### src/rtl/pipeline_pkg.sv
// Shared defaults and derived widths for the dual-channel pipeline input buffer.
package pipeline_pkg;

   localparam int DATA_W_DEF = 32;
   localparam int DEPTH_DEF  = 4;

   // Pointer width for a FIFO of the given depth (at least one bit).
   function automatic int ptr_w(input int depth);
      return (depth > 1) ? $clog2(depth) : 1;
   endfunction

   localparam int PTR_W_DEF = ptr_w(DEPTH_DEF);

endpackage

### src/rtl/input_fifo.sv
// Single-channel FIFO: push, pop, flush and occupancy count.
// The read port is combinational from storage, so the head word is visible
// one cycle after it is written into an empty FIFO.
module input_fifo
   import pipeline_pkg::*;
#(
   parameter int DATA_W = DATA_W_DEF,
   parameter int DEPTH  = DEPTH_DEF
) (
   input  logic                     clk,
   input  logic                     rst_n,
   input  logic                     i_push,
   input  logic                     i_pop,
   input  logic                     i_flush,
   input  logic [DATA_W-1:0]        i_wr_data,
   output logic [DATA_W-1:0]        o_rd_data,
   output logic [$clog2(DEPTH):0]   o_count,
   output logic                     o_full
);

   localparam int PTR_W = ptr_w(DEPTH);
   localparam int CNT_W = $clog2(DEPTH) + 1;
   localparam logic [CNT_W-1:0] FULL_CNT = CNT_W'(DEPTH);

   logic [DATA_W-1:0] r_mem [DEPTH];
   logic [PTR_W-1:0]  r_wr_ptr;
   logic [PTR_W-1:0]  r_rd_ptr;
   logic [CNT_W-1:0]  r_count;
   logic              w_push;
   logic              w_pop;

   // Guard locally as well, so count can never leave 0..DEPTH.
   assign w_push    = i_push & ~o_full & ~i_flush;
   assign w_pop     = i_pop & (r_count != '0) & ~i_flush;
   assign o_full    = (r_count == FULL_CNT);
   assign o_count   = r_count;
   assign o_rd_data = r_mem[r_rd_ptr];

   // Storage is not reset; contents are meaningless while empty.
   always_ff @(posedge clk) begin
      if (w_push)
         r_mem[r_wr_ptr] <= i_wr_data;
   end

   // Pointers wrap naturally since DEPTH is a power of two; flush wins over push/pop.
   always_ff @(posedge clk or negedge rst_n) begin
      if (!rst_n) begin
         r_wr_ptr <= '0;
         r_rd_ptr <= '0;
         r_count  <= '0;
      end else if (i_flush) begin
         r_wr_ptr <= '0;
         r_rd_ptr <= '0;
         r_count  <= '0;
      end else begin
         if (w_push) r_wr_ptr <= r_wr_ptr + 1'b1;
         if (w_pop)  r_rd_ptr <= r_rd_ptr + 1'b1;
         case ({w_push, w_pop})
            2'b10:   r_count <= r_count + 1'b1;
            2'b01:   r_count <= r_count - 1'b1;
            default: r_count <= r_count;
         endcase
      end
   end

endmodule

### src/rtl/pipeline_input_buffer.sv
// Two independent input FIFOs feeding two downstream pipelines.
// Ready is derived from the registered count only, so a pop never frees a
// slot for a push in the same cycle.
module pipeline_input_buffer
   import pipeline_pkg::*;
#(
   parameter int DATA_W = DATA_W_DEF,
   parameter int DEPTH  = DEPTH_DEF
) (
   input  logic                   clk,
   input  logic                   reset,
   input  logic [DATA_W-1:0]      wr_data_1,
   input  logic [DATA_W-1:0]      wr_data_2,
   input  logic                   wr_valid_1,
   input  logic                   wr_valid_2,
   output logic                   wr_ready_1,
   output logic                   wr_ready_2,
   input  logic                   flush_1,
   input  logic                   flush_2,
   input  logic                   stall_1,
   input  logic                   stall_2,
   output logic [DATA_W-1:0]      pipeline1_inputs,
   output logic [DATA_W-1:0]      pipeline2_inputs,
   output logic [1:0]             in_valid,
   output logic [$clog2(DEPTH):0] count_1,
   output logic [$clog2(DEPTH):0] count_2
);

   logic w_full_1, w_full_2;
   logic w_push_1, w_push_2;
   logic w_pop_1,  w_pop_2;

   assign wr_ready_1 = reset & ~w_full_1 & ~flush_1;
   assign wr_ready_2 = reset & ~w_full_2 & ~flush_2;
   assign w_push_1   = wr_valid_1 & wr_ready_1;
   assign w_push_2   = wr_valid_2 & wr_ready_2;
   assign in_valid   = {(count_2 != '0), (count_1 != '0)};
   assign w_pop_1    = in_valid[0] & ~stall_1 & ~flush_1;
   assign w_pop_2    = in_valid[1] & ~stall_2 & ~flush_2;

   input_fifo #(.DATA_W(DATA_W), .DEPTH(DEPTH)) u_fifo_1 (
      .clk       (clk),
      .rst_n     (reset),
      .i_push    (w_push_1),
      .i_pop     (w_pop_1),
      .i_flush   (flush_1),
      .i_wr_data (wr_data_1),
      .o_rd_data (pipeline1_inputs),
      .o_count   (count_1),
      .o_full    (w_full_1)
   );

   input_fifo #(.DATA_W(DATA_W), .DEPTH(DEPTH)) u_fifo_2 (
      .clk       (clk),
      .rst_n     (reset),
      .i_push    (w_push_2),
      .i_pop     (w_pop_2),
      .i_flush   (flush_2),
      .i_wr_data (wr_data_2),
      .o_rd_data (pipeline2_inputs),
      .o_count   (count_2),
      .o_full    (w_full_2)
   );

endmodule
### config.mk
export PLATFORM = ihp-sg13g2
export DESIGN_NAME = pipeline_input_buffer
export DESIGN_NICKNAME = d
export VERILOG_FILES = /design/src/rtl/pipeline_pkg.sv /design/src/rtl/input_fifo.sv /design/src/rtl/pipeline_input_buffer.sv
export SDC_FILE = /design/constraint.sdc
export NUM_CORES = 1
export LEC_CHECK = 0
export ABC_AREA = 1
export BUFFER_PORTS_ARGS = -buffer_cell sg13g2_buf_2
export CAP_MARGIN = 20
export CORE_ASPECT_RATIO = 0.5
export CORE_MARGIN = 20
export CORE_UTILIZATION = 50
export DETAILED_ROUTE_END_ITERATION = 12
export PLACE_DENSITY = 0.82
export SETUP_SLACK_MARGIN = 0.3
export SYNTH_ARGS = -nofsm -noshare
export SYNTH_HDL_FRONTEND = slang
export SYNTH_HIERARCHICAL = 1
export SYNTH_SLANG_ARGS = --single-unit
### constraint.sdc
create_clock -name clk -period 2.58 [get_ports clk]
set_input_delay 0.129 -clock clk [delete_from_list [all_inputs] [get_ports clk]]
set_output_delay 0.129 -clock clk [all_outputs]
set_load 0.02 [all_outputs]
======== Word-level counts from Yosys, hierarchy flattened ========
Memories as Yosys holds them, arrays and structs flattened.
Cells that the tools add are included.
storage, ports and cells
  memories ................................ 2
  word-level logic and storage cells ...... 70
  bits of input ports ..................... 72
  output and inout bits ................... 74
  bits in writable memories ............... 256
  register bits after elaboration ......... 14
memory list
  name            words  width  read ports  clocked after Yosys merged registers in  wr ports  line              source
  u_fifo_1.r_mem  4      32     1           0                                        1         input_fifo.sv:25  logic [DATA_W-1:0] r_mem [DEPTH];
  u_fifo_2.r_mem  4      32     1           0                                        1         input_fifo.sv:25
cells by class
  add/sub/neg operators ................... 8
  reductions and logical operators ........ 8
  muxes and demuxes ....................... 16
  equality and inequality tests ........... 6
  bitwise gates (word level) .............. 24
operators by type and width
  operator               count
  $and A1 B1 Y1          18
  $mux W2                8
  $pmux W3 S2            2
  $reduce_bool A3 Y1     4
  $add A2 B1 Y2 const B  4
  $reduce_bool A2 Y1     4
  $add A3 B1 Y3 const B  2
  $eq A3 B3 Y1 const B   2
  $mux W3                2
  $not A1 Y1             6
  $sub A3 B1 Y3 const B  2
  $eq A2 B1 Y1 const B   2
  $eq A2 B2 Y1 const B   2
  $mux W1                4

======== Longest topological paths before layout ========
  depth after elaboration ................. 10
  mapped depth ............................ 14
  gate-level depth less buffers ........... 14

======== Cells and area by module ========
The synthesis kept the hierarchy.
by module, submodules not included
  module                  instances  cells each  area an instance (um^2)  seq. area each (um^2)
  input_fifo at u_fifo_2  1          688         11730.7                  6613.5
  input_fifo at u_fifo_1  1          685         11616.4                  6613.5
  pipeline_input_buffer   1          23          212.3                    0.0

======== Worst setup path after synthesis ========
No wires, ideal clock.
  kind .................................... reg-to-reg
  from .................................... reg u_fifo_1.r_count[0], in the netlist u_fifo_1/o_count[0]
  to ...................................... mem u_fifo_1/r_mem[0][0] in the netlist's numbering
  arrival time ............................ 1198 ps
  period minus slack after synthesis ...... 1325 ps
  setup slack ............................. 1255 ps
  setup time .............................. 126 ps
  required time ........................... 2454 ps
  path buffers ............................ 2
  cell stages (with the launch flop) ...... 11
  cells stage by stage .................... dfrbpq_1 > nor2_2 > nand2_2 > inv_1 > nor3_2 > nand3_1 > nand2b_1 > nand2b_2 > buf_16 > buf_16 > o21ai_1
on the way
  cells in the longest elaborated chain, start to end .. 9
ends and longest elaborated chain
  what                           line                         source
  start: declaration             input_fifo.sv:28             logic [CNT_W-1:0] r_count;
  start signal: assignment       input_fifo.sv:59             2'b10: r_count <= r_count + 1'b1;
  start signal: assignment       input_fifo.sv:60             2'b01: r_count <= r_count - 1'b1;
  start signal: assignment       input_fifo.sv:61             default: r_count <= r_count;
  $eq A3 B3 Y1                   input_fifo.sv:35             assign o_full = (r_count == FULL_CNT);
  named net w_full_1             pipeline_input_buffer.sv:29  logic w_full_1, w_full_2;
  $not A1 Y1                     pipeline_input_buffer.sv:33  assign wr_ready_1 = reset & ~w_full_1 & ~flush_1;
  $and A1 B1 Y1 (2 in a row)     pipeline_input_buffer.sv:33
  $and A1 B1 Y1                  pipeline_input_buffer.sv:35  assign w_push_1 = wr_valid_1 & wr_ready_1;
  named net w_push_1             pipeline_input_buffer.sv:30  logic w_push_1, w_push_2;
  $and A1 B1 Y1 (2 in a row)     input_fifo.sv:33             assign w_push = i_push & ~o_full & ~i_flush;
  $mux W1                        input_fifo.sv:41             if (w_push)
  $mux W1 (not written as such)  input_fifo.sv:42             r_mem[r_wr_ptr] <= i_wr_data;
  end: declaration               input_fifo.sv:25
The timed path passes the listed nets, and every way through them passes these cells.

======== Worst setup path in the final report ========
  from .................................... reg u_fifo_1.r_count[0], in the netlist u_fifo_1/o_count[0]
  to ...................................... mem u_fifo_1/r_mem[0][22] in the netlist's numbering
The elaborated chain is that of the path after synthesis.

==> impl_metrics.csv <==
group,metric,value,unit
status,status,"finished, final reports clean",
grt,grt_pass1_vias,10623,
timing,finalCritPeriodShare,0.715,
critical_path,crit_path_cell_trace,"nor2_2 -> nand2_2 -> inv_1 -> nor3_2 -> nand3_1 -> nand2b_1 -> nand2b_2 -> buf_1 -> buf_1 -> buf_1 -> o21ai_1",
yosys,syn_avg_cell_area,16.9,um2
clock_network,cts_sinks,270,
timing,hold_viol,0,
clock_network,cts_tree,"done",
critical_path,worstReg2RegEnd,"u_fifo_1/r_mem[0][22]",
route,wire_per_inst,22.8,um
die,dieWidth,347,um
timing,skew,0.00343,ns
hold_path,min_path_type,"primary input to flip-flop",
finish,final_common_cell,"nand2_1",
finish,mostFrequentLayoutCells,"nand2_1 (412), dfrbpq_1 (270), o21ai_1 (262), tiehi (256), buf_2 (148)",
yosys,ys_warn_count,5,
clock_network,numCtsBuffers,43,
critical_path,worstPathArrival,1.96,ns
critical_path,path_class,"flip-flop to flip-flop",
critical_path,crit_fanout,8,
clock_network,hold_buffers,0,
die,start_util,0.521,
finish,finish.net_count,1950,
critical_path,required,2.70,ns
die,num_rows,39,
yosys,syn_area,23600,um2
grt,antenna_found_initial,0,
grt,grt_util_all_layers,0.0829,
hold_path,min_path_cells,2,
critical_path,reg2reg_from,"u_fifo_1/o_count[0]",
clock_network,cts_setup_buffers,0,
placed_design,placedCellCount,1833,
route,vias,10440,
yosys,synth_cells,1396,
finish,diodes,0,
critical_path,worst-r2r-setup-slack,0.74,ns
pwr,total_leakage_power,1240,nW
finish,final_cell_count_no_fill,1883,
timing,slew_headroom,0.838,
clock_network,cts_max_level,3,
finish,nFillCells,2299,
timing,period_needed,1.84,ns
timing,tns,0,ns
timing,fmax,542,MHz
route,antenna_left,0,
route,drc,0,
timing,drv_fanout,0,
run,maxCapViolCount,0,
hold_path,hold_start,"flush_1",
pwr,max-vdd-ir-drop,14800,uV
clock_network,cts_root_buf,"buf_16",
timing,worstMarginPinSlew,0.407,ns
yosys,synth_flop_cell,"dfrbpq_1",
finish,drive_gt1_frac,0.121,
route,routed_via_density,5.54,
placed_design,hpwl,32.5,mm
timing,rsz0062_at_grt,"false",
critical_path,cp_slowest_stage_delay,0.24,ns
critical_path,start_kind,"flip-flop",
critical_path,critical_path.endpoint_type,"flip-flop",
yosys,ys_seq_elements,270,
die,tap-cell-count,0,
route,drtPass1Iterations,4,
route,wl_metal3,16.6,mm
die,core,45200,um2
placed_design,port-buffer-count,145,
yosys,yosysSeqAreaShare,0.561,
route,wl_metal4,1.13,mm
grt,grt_max_degree,9,
route,metal2_length,25.2,mm
die,die_y,194,um
grt,grt_first_pass_wirelength,68.3,mm
timing,slew_violations,0,
die,ios,146,
critical_path,r2r_cells,11,
placed_design,place_congestion,0.491,
route,drt_iter0_markers,512,
finish,area_delta_synth_final,19.1,%
route,wl,43.0,mm
clock_network,cts_resized,0,
clock_network,clock_path_buffers,3,
clock_network,path_clk_slew,0.02,ns
clock_network,worstSkewPairLatency,0.26,ns
timing,setup_viol,0,
critical_path,critPathSlowestCell,"dfrbpq_1",
die,die-area,67100,um2
hold_path,whs_endpoint,"u_fifo_1/r_rd_ptr[1]",
yosys,yosysUniqueCellTypes,28,
pwr,powerDensity,450,nW/um2
grt,grt_overflow,0,
critical_path,path_common_cell,"buf_1",
==> registers in the layout (all words and copies together), names as in the netlist <==
| register | cells |
|---|---|
| u_fifo_2/r_mem | 128 |
| u_fifo_1/r_rd_ptr | 2 |
| u_fifo_1/r_wr_ptr | 2 |
| u_fifo_2/r_rd_ptr | 2 |
| u_fifo_2/r_wr_ptr | 2 |
| u_fifo_1/r_mem | 128 |
| u_fifo_1/o_count | 3 |
| u_fifo_2/o_count | 3 |
==> cell families after synthesis <==
family,after synthesis,synth area share
AO/OA/AOI/OAI,469,0.186
multiplexers,1,0.000770
XOR/XNOR,2,0.00123
other,2,0.000616
AND/OR/NAND/NOR,455,0.146
flip-flops,270,0.561
buffers and inverters,197,0.104
==> worst max path at each step <==
stage	slack [ns]	cells after the start	startpoint	to
2_1_floorplan	1.26	10	u_fifo_1/o_count[0]	u_fifo_1/r_mem[0][0]
3_3_place_gp	0.88	11	u_fifo_1/o_count[0]	u_fifo_1/r_mem[0][22]
3_5_place_dp	0.73	11	u_fifo_1/o_count[0]	u_fifo_1/r_mem[0][22]
4_1_cts	0.74	11	u_fifo_1/o_count[0]	u_fifo_1/r_mem[0][22]
5_1_grt	0.51	11	u_fifo_1/o_count[0]	u_fifo_1/r_mem[0][22]
6_report	0.74	11	u_fifo_1/o_count[0]	u_fifo_1/r_mem[0][22]
==> final cells by class <==
type / instances / area, um2 / share of cell area
clock buffer: 49 / 2220 / 0.0792
tie: 256 / 1860 / 0.0662
multi-input combinational: 927 / 7870 / 0.280
clock inverter: 1 / 7.26 / 0.000259
inverter: 95 / 541 / 0.0193
sequential: 270 / 13200 / 0.471
timing repair buffer: 285 / 2340 / 0.0833
==> per-stage QoR <==
step | power [mW] | utilization | area, um2 | setup WS [ns] | hold WS (ns)
floorplan | 7.96 | - | 25400 | 1.26 | 0.188
global placement | 8.56 | 0.571 | 25800 | 0.876 | 0.277
detailed placement | 8.62 | 0.571 | 25800 | 0.733 | 0.281
CTS | 12.7 | 0.621 | 28100 | 0.739 | 0.0237
global route | 13.1 | 0.621 | 28100 | 0.507 | 0.0275
finish | 12.6 | 0.621 | 28100 | 0.736 | 0.0584
==> report_power, final <==
group	internal, mW	switching, mW
sequential	6.63	0.265
clock	2.76	1.29
combinational	0.636	1.05
total	10.0	2.60
==> critical path: cells and delay by family (launching register included) <==
| kind | cells | cell delay, ns |
|---|---|---|
| compound gates | 1 | 0.13 |
| buf+inv | 4 | 0.60 |
| flops | 1 | 0.24 |
| simple gates | 6 | 0.74 |
==> Yosys cell counts, drive strengths merged, types with 3 or more instances <==
| cell type | instances | share of area |
|---|---|---|
| nor3 | 6 | 0.0029 |
| nand4 | 4 | 0.0018 |
| nor2 | 10 | 0.0039 |
| dfrbpq | 270 | 0.56 |
| nand2b | 3 | 0.0016 |
| a21oi | 143 | 0.056 |
| a22oi | 64 | 0.029 |
| nand2 | 421 | 0.13 |
| nand3 | 9 | 0.0035 |
| o21ai | 262 | 0.10 |
| inv | 95 | 0.023 |
| buf | 102 | 0.081 |
==> layer usage <==
layer / track usage / vias up / share of wire
Metal1: - / 5572 / -
Metal3: 0.119 / 202 / 0.39
Metal4: 0 / 4 / 0.026
Metal5: 0 / - / 0.00053
Metal2: 0.226 / 4662 / 0.59
No activity file was read; power rests on OpenSTA's default activity.
